$ cat config.mk
export PLATFORM = asap7
export DESIGN_NAME = fwd_operand_stage
export DESIGN_NICKNAME = d
export VERILOG_FILES = /design/src/rtl/fwd_pkg.sv /design/src/rtl/fwd_select.sv /design/src/rtl/fwd_operand_stage.sv
export SDC_FILE = /design/constraint.sdc
export NUM_CORES = 1
export LEC_CHECK = 0
export BUFFER_PORTS_ARGS = -buffer_cell BUFx2_ASAP7_75t_R
export CORE_ASPECT_RATIO = 1.4
export CORE_MARGIN = 1
export CORE_UTILIZATION = 44
export CORNER = TC
export DETAILED_ROUTE_END_ITERATION = 8
export PLACE_DENSITY = 0.76
export SLEW_MARGIN = 30
export SYNTH_ARGS = -nofsm -noshare
export SYNTH_HDL_FRONTEND = slang
export SYNTH_SLANG_ARGS = --single-unit
$ cat constraint.sdc
# times in ps, capacitances in fF
create_clock -name clk_i -period 360 [get_ports clk_i]
set_clock_uncertainty 15 [all_clocks]
set_input_delay 72 -clock clk_i [delete_from_list [all_inputs] [get_ports clk_i]]
set_output_delay 72 -clock clk_i [all_outputs]
set_load 0.5 [all_outputs]
$ cat src/rtl/fwd_pkg.sv
// fwd_pkg: shared constants and helpers for the operand forwarding stage.
//   SEL_RF          select code meaning "take register file data"
//   *_DEF           default widths/counts for fwd_operand_stage and fwd_select
//   CNT_W           width of the optional statistics counters
//   sel_width()     select code width for a given number of bypass sources
//   sat_add()       saturating counter add used by the statistics logic
package fwd_pkg;

    localparam int SEL_RF      = 0;
    localparam int DATA_W_DEF  = 32;
    localparam int ADDR_W_DEF  = 5;
    localparam int NUM_SRC_DEF = 3;
    localparam int NUM_OPS_DEF = 2;
    localparam int CNT_W       = 32;

    // One code per bypass source plus the register file code.
    function automatic int sel_width(input int num_src);
        return $clog2(num_src + 1);
    endfunction

    function automatic logic [CNT_W-1:0] sat_add(input logic [CNT_W-1:0] cnt,
                                                 input logic [CNT_W-1:0] inc);
        logic [CNT_W:0] sum;
        sum = {1'b0, cnt} + {1'b0, inc};
        return sum[CNT_W] ? {CNT_W{1'b1}} : sum[CNT_W-1:0];
    endfunction

endpackage

$ cat src/rtl/fwd_select.sv
// fwd_select: combinational bypass priority select for a single operand.
//   rs_addr    source register address of this operand
//   rf_data    register file read data for this operand
//   byp_addr   destination address per bypass source (source 0 youngest)
//   byp_wen    bypass source will write its destination
//   byp_ready  bypass data is available (0 = load still in flight)
//   byp_data   bypass data per source
//   data       selected operand value
//   sel        select code: SEL_RF or k for source k-1
//   not_ready  the winning source has no data yet
module fwd_select
    import fwd_pkg::*;
#(
    parameter  int DATA_W  = DATA_W_DEF,
    parameter  int ADDR_W  = ADDR_W_DEF,
    parameter  int NUM_SRC = NUM_SRC_DEF,
    localparam int SEL_W   = sel_width(NUM_SRC)
) (
    input  logic [ADDR_W-1:0]         rs_addr,
    input  logic [DATA_W-1:0]         rf_data,
    input  logic [NUM_SRC*ADDR_W-1:0] byp_addr,
    input  logic [NUM_SRC-1:0]        byp_wen,
    input  logic [NUM_SRC-1:0]        byp_ready,
    input  logic [NUM_SRC*DATA_W-1:0] byp_data,
    output logic [DATA_W-1:0]         data,
    output logic [SEL_W-1:0]          sel,
    output logic                      not_ready
);

    always_comb begin
        data      = rf_data;
        sel       = SEL_W'(SEL_RF);
        not_ready = 1'b0;
        // Walk oldest to youngest so the youngest match overwrites. The
        // winner is final even if it is not ready: an older source holds
        // stale data for this register and must not be used as a fallback.
        for (int i = NUM_SRC - 1; i >= 0; i--) begin
            if (byp_wen[i] && (rs_addr != '0) &&
                (byp_addr[i*ADDR_W +: ADDR_W] == rs_addr)) begin
                data      = byp_data[i*DATA_W +: DATA_W];
                sel       = SEL_W'(i + 1);
                not_ready = ~byp_ready[i];
            end
        end
    end

endmodule

$ cat src/rtl/fwd_operand_stage.sv
// fwd_operand_stage: per-operand bypass selection plus the ID/EX register.
// Sits between the register file read and the EX stage.
//   clk_i, rst_i       clock (rising edge), synchronous active-low reset
//   stall_i, flush_i   hold / kill the registered instruction (flush wins)
//   valid_i            incoming instruction valid
//   rs_addr_i, rf_data_i              per-operand source address and RF data
//   byp_addr_i, byp_wen_i, byp_ready_i, byp_data_i   per-source bypass info
//   hazard_o           combinational load-use hazard; upstream must hold
//   valid_o, op_data_o, sel_o         registered instruction valid/operands/selects
// Build option FWD_STATS_EN adds fwd_cnt_o (per-source forwarding hits) and
// bubble_cnt_o (load-use bubbles), both saturating, cleared only by reset.
module fwd_operand_stage
    import fwd_pkg::*;
#(
    parameter  int DATA_W  = DATA_W_DEF,
    parameter  int ADDR_W  = ADDR_W_DEF,
    parameter  int NUM_SRC = NUM_SRC_DEF,
    parameter  int NUM_OPS = NUM_OPS_DEF,
    localparam int SEL_W   = sel_width(NUM_SRC)
) (
    input  logic                      clk_i,
    input  logic                      rst_i,
    input  logic                      stall_i,
    input  logic                      flush_i,
    input  logic                      valid_i,
    input  logic [NUM_OPS*ADDR_W-1:0] rs_addr_i,
    input  logic [NUM_OPS*DATA_W-1:0] rf_data_i,
    input  logic [NUM_SRC*ADDR_W-1:0] byp_addr_i,
    input  logic [NUM_SRC-1:0]        byp_wen_i,
    input  logic [NUM_SRC-1:0]        byp_ready_i,
    input  logic [NUM_SRC*DATA_W-1:0] byp_data_i,
    output logic                      hazard_o,
    output logic                      valid_o,
    output logic [NUM_OPS*DATA_W-1:0] op_data_o,
    output logic [NUM_OPS*SEL_W-1:0]  sel_o
`ifdef FWD_STATS_EN
    ,
    output logic [NUM_SRC*CNT_W-1:0]  fwd_cnt_o,
    output logic [CNT_W-1:0]          bubble_cnt_o
`endif
);

    logic [NUM_OPS*DATA_W-1:0] sel_data;
    logic [NUM_OPS*SEL_W-1:0]  sel_code;
    logic [NUM_OPS-1:0]        op_not_ready;

    for (genvar j = 0; j < NUM_OPS; j++) begin : g_op
        fwd_select #(
            .DATA_W  (DATA_W),
            .ADDR_W  (ADDR_W),
            .NUM_SRC (NUM_SRC)
        ) u_sel (
            .rs_addr   (rs_addr_i[j*ADDR_W +: ADDR_W]),
            .rf_data   (rf_data_i[j*DATA_W +: DATA_W]),
            .byp_addr  (byp_addr_i),
            .byp_wen   (byp_wen_i),
            .byp_ready (byp_ready_i),
            .byp_data  (byp_data_i),
            .data      (sel_data[j*DATA_W +: DATA_W]),
            .sel       (sel_code[j*SEL_W +: SEL_W]),
            .not_ready (op_not_ready[j])
        );
    end

    // Driven regardless of stall so upstream always sees the dependency.
    assign hazard_o = valid_i && (|op_not_ready);

    always_ff @(posedge clk_i) begin
        if (!rst_i || flush_i) begin
            valid_o   <= 1'b0;
            op_data_o <= '0;
            sel_o     <= '0;
        end else if (!stall_i) begin
            if (hazard_o) begin
                // Bubble: upstream re-presents the same instruction next cycle.
                valid_o   <= 1'b0;
                op_data_o <= '0;
                sel_o     <= '0;
            end else begin
                valid_o   <= valid_i;
                op_data_o <= sel_data;
                sel_o     <= sel_code;
            end
        end
    end

`ifdef FWD_STATS_EN
    logic [NUM_SRC-1:0][CNT_W-1:0] fwd_cnt_q;
    logic [NUM_SRC-1:0][CNT_W-1:0] fwd_inc;
    logic [CNT_W-1:0]              bubble_cnt_q;
    logic                          capture_hit;
    logic                          bubble_hit;

    assign capture_hit = !flush_i && !stall_i && !hazard_o && valid_i;
    assign bubble_hit  = !flush_i && !stall_i && hazard_o;

    // Number of operands selecting each source this cycle.
    always_comb begin
        fwd_inc = '0;
        for (int i = 0; i < NUM_SRC; i++) begin
            for (int j = 0; j < NUM_OPS; j++) begin
                if (sel_code[j*SEL_W +: SEL_W] == SEL_W'(i + 1)) begin
                    fwd_inc[i] = fwd_inc[i] + CNT_W'(1);
                end
            end
        end
    end

    always_ff @(posedge clk_i) begin
        if (!rst_i) begin
            fwd_cnt_q    <= '0;
            bubble_cnt_q <= '0;
        end else begin
            if (capture_hit) begin
                for (int i = 0; i < NUM_SRC; i++) begin
                    fwd_cnt_q[i] <= sat_add(fwd_cnt_q[i], fwd_inc[i]);
                end
            end
            if (bubble_hit) begin
                bubble_cnt_q <= sat_add(bubble_cnt_q, CNT_W'(1));
            end
        end
    end

    assign fwd_cnt_o    = fwd_cnt_q;
    assign bubble_cnt_o = bubble_cnt_q;
`endif

endmodule

==> results of run 1 <==
[power groups by stage]
stage               clock [uW]  combinational, uW  sequential [uW]
floorplan                    0               93.6              249
global placement             0                160              249
detailed placement           0                162              249
CTS                        155                165              239
global route               161                173              239
finish                     153                167              239
[cells in the mapped netlist]
master,number,area (um^2)
OA31x2,2,0.437
NAND3x2,1,0.292
DFFHQNx1,69,20.1
NAND2x2,1,0.146
OR5x1,2,0.233
OR3x1,2,0.175
BUFx2,61,4.45
AO32x1,127,14.8
NAND2x1,2,0.175
OA211x2,2,0.233
AO22x1,3,0.394
OA21x2,65,6.63
OR2x2,2,0.175
AND3x2,2,0.204
NAND3x1,2,0.321
AO22x2,1,0.146
INVx1,74,3.24
AND2x2,13,1.14
AO31x2,1,0.233
AND4x1,5,0.510
AND3x1,7,0.612
AND5x1,1,0.117
BUFx6f,3,0.437
XNOR2x2,30,4.81
OAI21x1,1,0.117
AOI21x1,1,0.117
AO21x1,128,11.2
[worst max path at each step]
stage	start	to	slack, ps	cells after the start
after floorplan	rs_addr_i[0]	hazard_o	-11	8
after global placement	rs_addr_i[7]	hazard_o	-28	9
after detailed placement	rs_addr_i[7]	hazard_o	-30	9
after CTS	rs_addr_i[6]	hazard_o	-18	9
after global routing	rs_addr_i[0]	hazard_o	-22	9
final	rs_addr_i[0]	hazard_o	-19	9
[final cells by class]
cell class	count	area [um^2]	share of cell area (%)
clock buffer	11	1.24	1.29
clock inverter	5	0.394	0.410
inverter	74	3.25	3.38
multi-input combinational	401	43.3	45.1
sequential	69	20.1	20.9
tap	110	3.21	3.34
timing repair buffer	311	24.5	25.5
[cells by family after synthesis]
family / after synthesis
AOI/OAI and AO/OA: 331
xor gates and xnor gates: 30
buffers and inverters: 138
DFF: 69
and+or+nand+nor: 40
[routing by layer]
| metal | track usage [%] | vias to the layer above | routed length, um |
|---|---|---|---|
| M1 | - | 2831 | - |
| M2 | 25.9 | 3929 | 713 |
| M3 | 29.2 | 848 | 1250 |
| M4 | 4.62 | 208 | 360 |
| M5 | 5.90 | 0 | 198 |
| M6 | 0 | 0 | 0 |
| M7 | 0 | - | 0 |
[critical path: cells and delay by family]
family                 cells  cell delay (ps)
AND/OR/NAND/NOR            4              120
AO/OA/AOI/OAI              2               52
buffers and inverters      3               46
[placed cells by master, fill, tap and decap left out, types with 6 or more instances in the layout]
cell type and count:
INVx1 73, DFFHQNx1 69, AO21x1 128, AND3x1 6, BUFx2 257, OA21x2 65, AND2x2 13, BUFx4 9
BUFx6f 9, XNOR2x2 30, BUFx3 41, AO32x1 127
[flip-flops by register name, summed over array words and instances, names as in the netlist]
| register | count |
|---|---|
| op_data_o | 64 |
| valid_o | 1 |
| sel_o | 4 |
[repair_timing]
action / CTS / global route
resized for setup: 18 / 1
pin swaps: 10 / 6
setup endpoints to repair: 1 / 1
setup buffers: 1 / 0
gates cloned: 0 / 0
[metrics by stage]
| step | power, uW | util, % |
|---|---|---|
| final | 560 | 60.5 |
| after global routing | 573 | 60.5 |
| after CTS | 559 | 60.5 |
| after detailed placement | 411 | 59.0 |
| after global placement | 409 | 59.0 |
| after floorplan | 342 | - |
==> results.json, run 1 <==
{
  "run_status": "finished with violations",
  "violations": "negative setup slack",
  "grt_overflow_total": 0,
  "n_fill_cell": 863,
  "via_per_inst": 7.97,
  "clkLatencyLatePin_ps": 63,
  "switching_share_pct": 28.2,
  "routabilityCongestion": 0.579,
  "seq_power_share_pct": 42.7,
  "ctsHoldBuffers": 0,
  "grt_pass1_wl_um": 3740,
  "whs_endpoint": "valid_o",
  "wl_um": 2520,
  "grt_pass1_vias": 7537,
  "cts_max_level": 3,
  "wl_per_cell_um": 2.57,
  "synth-xor-area-share_pct": 6.73,
  "synthesis.nets": 804,
  "num_io_pins": 266,
  "ys_seq_area_share_pct": 28.2,
  "vdd_ir_drop_max_mv": 2.54,
  "cts_sinks": 69,
  "synth-simple-area-share_pct": 5.73,
  "pwr-share-comb_pct": 29.8,
  "power_density_mw_per_mm2": 5820,
  "area_growth_pct": 34.5,
  "syn_area_um2": 71.5,
  "syn_inst": 608,
  "leakage_uw": 0.0969,
  "synth_fa_ha_area_share_pct": 0,
  "synth_cell_type_count": 27,
  "finalInstanceArea_um2": 96.1,
  "drt_iter0_drc": 268,
  "p_switching_uw": 158,
  "clock.fmax_mhz": 2640,
  "cp_max_fo": 4,
  "dp_cells": 964,
  "io_buffers": 265,
  "maxSlewViolCount": 0,
  "power_frac_clock_pct": 27.4,
  "hold_viol": 0,
  "internal_power_uw": 402,
  "cts.path.max_buffers": 2,
  "hold_class": "in -> reg",
  "drv_cap": 0,
  "track_usage_pct": 13.5,
  "cp_cell_sequence": "BUFx2, OR5x1, AND3x1, NAND2x1, OR3x1, AO22x2, AO31x2, INVx2, BUFx3",
  "worstSetupPathType": "in -> out",
  "setup_viol_count_final": 1,
  "ant_nets": 0,
  "final_cells": 981,
  "rsz0062_at_grt": "true",
  "worst_path_max_delay_cell": "OR5x1",
  "r2r-end": "valid_o",
  "end_kind": "output pin",
  "regToRegSetupSlack_ps": 225,
  "num_rows": 55,
  "grt_start_max_net_pins": 50,
  "min_from": "rst_i",
  "path_clk_slew_ps": 22,
  "crit_path_start_kind": "input port",
  "antenna_cells": 0,
  "dp_hpwl_um": 1930,
  "num_vias": 7816,
  "crit_required_ps": 273,
  "dr.pass1.iters": 6,
  "whs_path_depth": 2,
  "nets": 1062,
  "crit_arrival_ps": 292,
  "die_w_um": 12.8,
  "synth_compound_area_share_pct": 48.0,
  "cts_root_buf": "BUFx4",
  "place_ws_ps": -30.2,
  "drc": 0,
  "coreArea_um2": 159,
  "critPathMaxStageDelay_ps": 60,
  "slew_headroom_pct": 64.2,
  "die-height_um": 17.1,
  "drive_gt1_share_pct": 51.5,
  "fin_crit_sh_pct": 105,
  "holdWs_ps": 32.7,
  "initial_utilization_pct": 45.0,
  "reg2reg_depth": 3,
  "rr_startpoint": "valid_o",
  "synth-seq-cells": 69,
  "timing_worst_slew_pin_value_ps": 115,
  "setup_slack_ps": -19.0,
  "fin_tns_setup_ps": -19.0,
  "cts_buffers": 9,
  "layout_min_cycle_time_ps": 379,
  "synth_area_per_cell_um2": 0.118,
  "yosys_warnings": 1,
  "post_dp_cell_area_um2": 93.6,
  "cts_tree": "done",
  "die-area_um2": 218,
  "synth_comb_area_leader": "compound AO/OA/AOI/OAI gates"
}
(Power assumes the default switching activity.)
==> inputs of run 2 (changes only) <==
--- a/config.mk
+++ b/config.mk
@@ -11,6 +11,7 @@
 export CORE_UTILIZATION = 44
 export CORNER = TC
 export DETAILED_ROUTE_END_ITERATION = 8
+export MAX_ROUTING_LAYER = M5
 export PLACE_DENSITY = 0.76
 export SLEW_MARGIN = 30
 export SYNTH_ARGS = -nofsm -noshare
==> run 2 against run 1 <==
The run still ends with negative setup slack unresolved. Clock-buffer cell count unchanged. Power increased by 0.18%. Maximum frequency increased by 0.24%. Critical path depth unchanged. Global-route usage increased by 4.0 points. Largest power group unchanged.
==> results.json, run 2 (synthesis gave the netlist of run 1 again) <==
{
  "run_status": "finished with violations",
  "violations": "negative setup slack",
  "cp_top_family": "simple AND/OR/NAND/NOR gates",
  "wl_per_cell_um": 2.57,
  "grt_overflow_total": 0,
  "place_ws_ps": -31.9,
  "cp_cell_sequence": "BUFx3, OR5x1, AND3x1, NAND2x1, OR3x1, AO22x2, AO31x2, INVx2, BUFx3",
  "cts.path.max_buffers": 2,
  "drc": 0,
  "drive_gt1_share_pct": 51.5,
  "drt_iter0_drc": 253,
  "grt_use_m2_pct": 25.7,
  "maxSlewViolCount": 0,
  "crit_arrival_ps": 291,
  "hold_class": "in -> reg",
  "path_clk_slew_ps": 22,
  "end_kind": "output pin",
  "fin_tns_setup_ps": -18.1,
  "cts_buffers": 9,
  "leakage_uw": 0.0970,
  "grt_start_max_net_pins": 50,
  "die_w_um": 12.8,
  "cts_root_buf": "BUFx4",
  "top_register": "op_data_o",
  "dr.pass1.iters": 4,
  "worst_path_max_delay_cell": "OR5x1",
  "num_vias": 7858,
  "finalInstanceArea_um2": 96.1,
  "cts_tree": "done",
  "post_dp_cell_area_um2": 93.6,
  "setup_slack_ps": -18.1,
  "hold_viol": 0,
  "grt_pass1_vias": 7645,
  "routabilityCongestion": 0.640,
  "clock.fmax_mhz": 2650,
  "rsz0062_at_grt": "true",
  "drv_cap": 0,
  "largest_reg_flops": 64,
  "cp_max_fo": 4,
  "worst-path-buf-inv": 3,
  "crit_path_start_kind": "input port",
  "use_m4_pct": 3.78,
  "final_common_cell": "BUFx2",
  "area_growth_pct": 34.5,
  "initial_utilization_pct": 45.0,
  "wl_um": 2520,
  "layout_common_cells": "256 x BUFx2, 128 x AO21x1, 127 x AO32x1, 73 x INVx1, 69 x DFFHQNx1",
  "num_io_pins": 266,
  "slew_headroom_pct": 60.6,
  "total_power_uw": 561,
  "cts_sinks": 69,
  "coreArea_um2": 159,
  "setup_viol_count_final": 1,
  "clkLatencyLatePin_ps": 63,
  "grt-busiest-layer": "M3",
  "layout_min_cycle_time_ps": 378,
  "die-area_um2": 218,
  "m3_usage_pct": 29.1,
  "num_rows": 55,
  "worstSetupPathType": "in -> out",
  "grt_pass1_wl_um": 3730,
  "track_usage_pct": 17.5,
  "final_util_pct": 60.6,
  "die-height_um": 17.1,
  "crit_required_ps": 273,
  "antenna_cells": 0,
  "dp_hpwl_um": 1930,
  "io_buffers": 265,
  "critPathMaxStageDelay_ps": 60,
  "timing_worst_slew_pin_value_ps": 126,
  "crit_top_cell": "BUFx3",
  "nets": 1062,
  "via_per_inst": 8.01,
  "reg_top3": "op_data_o x64, sel_o x4, valid_o x1",
  "fin_crit_sh_pct": 105,
  "power_density_mw_per_mm2": 5830,
  "cts_max_level": 3,
  "ant_nets": 0,
  "vdd_ir_drop_max_mv": 2.48
}
-- run 2: cell count changes in the layout (fill, tap and decap cells not counted) --
cell,change
BUFx4f,-1
BUFx2,-1
BUFx3,+1
BUFx6f,+1
-- run 2: report_power, final --
group          total [uW]  switching [uW]  internal (uW)  leakage, uW
Clock                 154            86.6           67.7      0.00195
Combinational         167            69.8           97.3       0.0797
Sequential            239            2.27            237       0.0153
-- run 2: final cells by class --
cell class                 instances  area (um^2)
clock buffer                      11         1.24
clock inverter                     5        0.394
fill                             844         62.6
inverter                          74         3.25
multi-input combinational        401         43.3
sequential                        69         20.1
tap                              110         3.21
timing repair buffer             311         24.6
-- run 2: per-layer routing --
layer	up-vias	wire length, um
M1	2831	-
M6	0	0
M7	-	0
M2	3904	755
M3	902	1250
M4	221	302
M5	0	215
-- run 2: path summary, 6_finish.rpt --
path | startpoint | end | slack, ps | depth (start not counted)
hold reg to reg | op_data_o[31] | op_data_o[31] | 48 | 2
setup / recovery | rs_addr_i[4] | hazard_o | -18 | 9
hold / removal | rst_i | valid_o | 32 | 2
setup reg to reg | valid_o | valid_o | 225 | 3
-- run 2: through the flow --
step,std cells,hold WS [ps]
after floorplan,608,47.9
after global placement,964,48.3
after detailed placement,964,48.6
after CTS,981,30.0
after global routing,981,28.6
final,981,32.1
-- run 2: timing repair --
action,CTS,global route
gates cloned,0,0
hold buffers,0,0
resized for setup,16,5
endpoints found under the setup margin,1,1
setup buffers,1,0
pin swaps,6,7
==> inputs of run 3 (changes only) <==
--- a/config.mk
+++ b/config.mk
@@ -5,14 +5,16 @@
 export SDC_FILE = /design/constraint.sdc
 export NUM_CORES = 1
 export LEC_CHECK = 0
+export ABC_AREA = 1
 export BUFFER_PORTS_ARGS = -buffer_cell BUFx2_ASAP7_75t_R
 export CORE_ASPECT_RATIO = 1.4
 export CORE_MARGIN = 1
-export CORE_UTILIZATION = 44
+export CORE_UTILIZATION = 46
 export CORNER = TC
 export DETAILED_ROUTE_END_ITERATION = 8
+export GPL_TIMING_DRIVEN = 1
 export MAX_ROUTING_LAYER = M5
-export PLACE_DENSITY = 0.76
+export PLACE_DENSITY = 0.75
 export SLEW_MARGIN = 30
 export SYNTH_ARGS = -nofsm -noshare
 export SYNTH_HDL_FRONTEND = slang
==> constraint.sdc (replaced) <==
# times in ps, capacitances in fF
create_clock -name clk_i -period 345 [get_ports clk_i]
set_clock_uncertainty 15 [all_clocks]
set_input_delay 69 -clock clk_i [delete_from_list [all_inputs] [get_ports clk_i]]
set_output_delay 69 -clock clk_i [all_outputs]
set_load 0.5 [all_outputs]
==> run 3 against run 2 <==
The flow still finishes with violations (negative setup slack). Sequential share of layout area down 4.4 points. Sequential cell count stayed put. Via count up 4.9%. Global-route usage decreased by 1.9 points. Power increased by 22%. First-iteration DRC count is 41% lower. Die area grew 20%. Worst setup slack improved by 4.7 ps. Final cell count is 25% higher. Utilization is 1.5 points higher. Largest cell class unchanged. Highest routed layer unchanged.
==> results.json, run 3 <==
{
  "dr.pass1.iters": 4,
  "grt_pass1_wl_um": 3980,
  "synth_top_area_share_pct": 27.4,
  "yosys_warnings": 1,
  "timing_worst_slew_pin_value_ps": 187,
  "regArea_um2": 20.1,
  "synth_cell_type_count": 26,
  "reg2reg_depth": 3,
  "critPathMaxStageDelay_ps": 35,
  "synth-main-ff-cell": "DFFHQNx1",
  "r2r-end": "op_data_o[57]",
  "synthTopCellsByCount": "217 x AOI21x1, 155 x NAND2x1, 116 x INVx1, 69 x DFFHQNx1, 64 x AO21x1",
  "total_power_uw": 684,
  "layout_min_cycle_time_ps": 358,
  "wl_per_cell_um": 2.10,
  "num_io_pins": 266,
  "largest_reg_flops": 64,
  "synthesis.nets": 1020,
  "maxSlewViolCount": 0,
  "worst-path-buf-inv": 4,
  "final_common_cell": "BUFx2",
  "post_dp_cell_area_um2": 118,
  "initial_utilization_pct": 47.1,
  "m3WireLength_um": 1310,
  "multi_input_area_um2": 62.8,
  "min_from": "rf_data_i[62]",
  "ant_nets": 0,
  "cts.path.max_buffers": 2,
  "syn_inst": 824,
  "via_per_inst": 6.70,
  "cts_root_buf": "BUFx4",
  "synth_fa_ha_area_share_pct": 0,
  "async_reset_ff_share_pct": 0,
  "clkLatencyLatePin_ps": 62,
  "area_growth_pct": 31.9,
  "layout_common_cells": "250 x BUFx2, 217 x AOI21x1, 153 x NAND2x1, 113 x INVx1, 69 x DFFHQNx1",
  "crit_top_cell": "OAI21x1",
  "io_buffers": 265,
  "top_register": "op_data_o",
  "whs_endpoint": "op_data_o[62]",
  "die-height_um": 18.8,
  "setup_slack_ps": -13.4,
  "worstSetupPathType": "in -> out",
  "drc": 0,
  "wl_m2_um": 811,
  "finalInstanceArea_um2": 122,
  "grt_start_max_net_pins": 70,
  "regToRegSetupSlack_ps": 221,
  "dp_hpwl_um": 2070,
  "yosysMostFrequentCell": "AOI21x1",
  "holdWs_ps": 31.1,
  "antenna_cells": 0,
  "die_w_um": 14.0,
  "run_status": "finished with violations",
  "cts_max_level": 3,
  "synth_comb_area_leader": "compound AO/OA/AOI/OAI gates",
  "n_fill_cell": 1054,
  "ys_seq_area_share_pct": 21.8,
  "path_clk_slew_ps": 26,
  "syn_area_um2": 92.5,
  "cts_buffers": 9,
  "coreArea_um2": 197,
  "grt_pass1_vias": 8025,
  "end_kind": "output pin",
  "worst_path_max_delay_cell": "XNOR2x2",
  "grt_overflow_total": 0,
  "cp_top_family": "buffers and inverters",
  "leakage_uw": 0.112,
  "wl_um": 2580,
  "synth-simple-area-share_pct": 21.0,
  "slew_headroom_pct": 41.6,
  "synth_top_area_cell": "AOI21x1",
  "cts_tree": "done",
  "setup_viol_count_final": 1,
  "synth-xor-area-share_pct": 3.99,
  "ctsHoldBuffers": 0,
  "hold_class": "in -> reg",
  "die-area_um2": 263,
  "fin_crit_sh_pct": 104,
  "crit_path_start_kind": "input port",
  "vdd_ir_drop_max_mv": 2.43,
  "num_rows": 61,
  "whs_path_depth": 5,
  "synth_compound_area_share_pct": 42.5,
  "hold_viol": 0,
  "cp_max_fo": 4,
  "crit_required_ps": 261,
  "clock.fmax_mhz": 2790,
  "fin_tns_setup_ps": -13.4,
  "drv_cap": 0,
  "num_vias": 8246,
  "track_usage_pct": 15.6,
  "rsz0062_at_grt": "true",
  "routabilityCongestion": 0.634,
  "synthTopCellsByArea": "AOI21x1 27%, DFFHQNx1 22%, NAND2x1 15%",
  "synth-seq-cells": 69,
  "wl_m4_um": 292,
  "drt_iter0_drc": 149,
  "synth_area_per_cell_um2": 0.112,
  "power_density_mw_per_mm2": 5600,
  "rr_startpoint": "op_data_o[57]",
  "reg_top3": "op_data_o x64, sel_o x4, valid_o x1",
  "cts_sinks": 69,
  "drive_gt1_share_pct": 35.4,
  "cp_cell_sequence": "BUFx12f, XNOR2x2, NAND2x1, NOR2x1, BUFx6f, NAND3x2, OAI21x1, OAI21x1, OAI21x1, INVx3, BUFx3",
  "crit_arrival_ps": 274,
  "violations": "negative setup slack",
  "nets": 1299
}
==> run 3: worst max path at each step <==
stage	startpoint	endpoint	slack, ps	depth (start not counted)
2_1_floorplan	byp_addr_i[5]	hazard_o	-25	11
3_3_place_gp	rs_addr_i[5]	hazard_o	-33	11
3_5_place_dp	rs_addr_i[7]	hazard_o	-33	11
4_1_cts	rs_addr_i[2]	hazard_o	-19	10
5_1_grt	rs_addr_i[6]	hazard_o	-24	11
6_report	rs_addr_i[6]	hazard_o	-13	11
==> run 3: cell families (layout without fill, tap and decap cells) <==
logic type	count (synthesis)	after routing
buffers and inverters	179	463
xor gates and xnor gates	23	23
AOI/OAI and AO/OA	341	341
and+or+nand+nor	212	212
DFF	69	69
==> run 3: worst min-delay path, stage by stage <==
cell and delay (ps):
BUFx2 16, AOI22x1 10, AOI21x1 10, NAND2x1 12, AOI21x1 9
==> run 3: layer usage <==
layer	track usage [%]	part of all wire, %
M5	4.34	6.4
M4	4.28	11
M7	-	0
M6	-	0
M2	23.5	31
M3	25.8	51
==> run 3: timing repair <==
item,4_1_cts,5_1_grt
setup buffers,2,4
setup endpoints to repair,1,1
pin swaps,17,13
resized for setup,26,18
==> run 3: final cells by class <==
type                    count  share of cell area (%)
well taps                 122                    2.92
clock buffers              13                    1.47
clock inverters             3                   0.215
inverters                 117                    4.26
repair buffers            330                    23.2
flip-flops and latches     69                    16.5
multi-input cells         576                    51.5
==> run 3: stage by stage <==
| stage | setup WS, ps | utilization [%] | instances |
|---|---|---|---|
| CTS | -19.2 | 61.5 | 1226 |
| finish | -13.4 | 62.1 | 1230 |
| global route | -23.7 | 62.1 | 1230 |
| global placement | -32.5 | 59.9 | 1208 |
| floorplan | -24.8 | - | 824 |
| detailed placement | -33.5 | 59.9 | 1208 |
==> run 3: power breakdown <==
group | total [uW] | switching (uW) | internal (uW) | leakage, uW
clock | 195 | 92.7 | 103 | 0.00268
sequential | 249 | 2.24 | 247 | 0.0153
combinational | 239 | 127 | 112 | 0.0943
total | 684 | 222 | 461 | 0.112
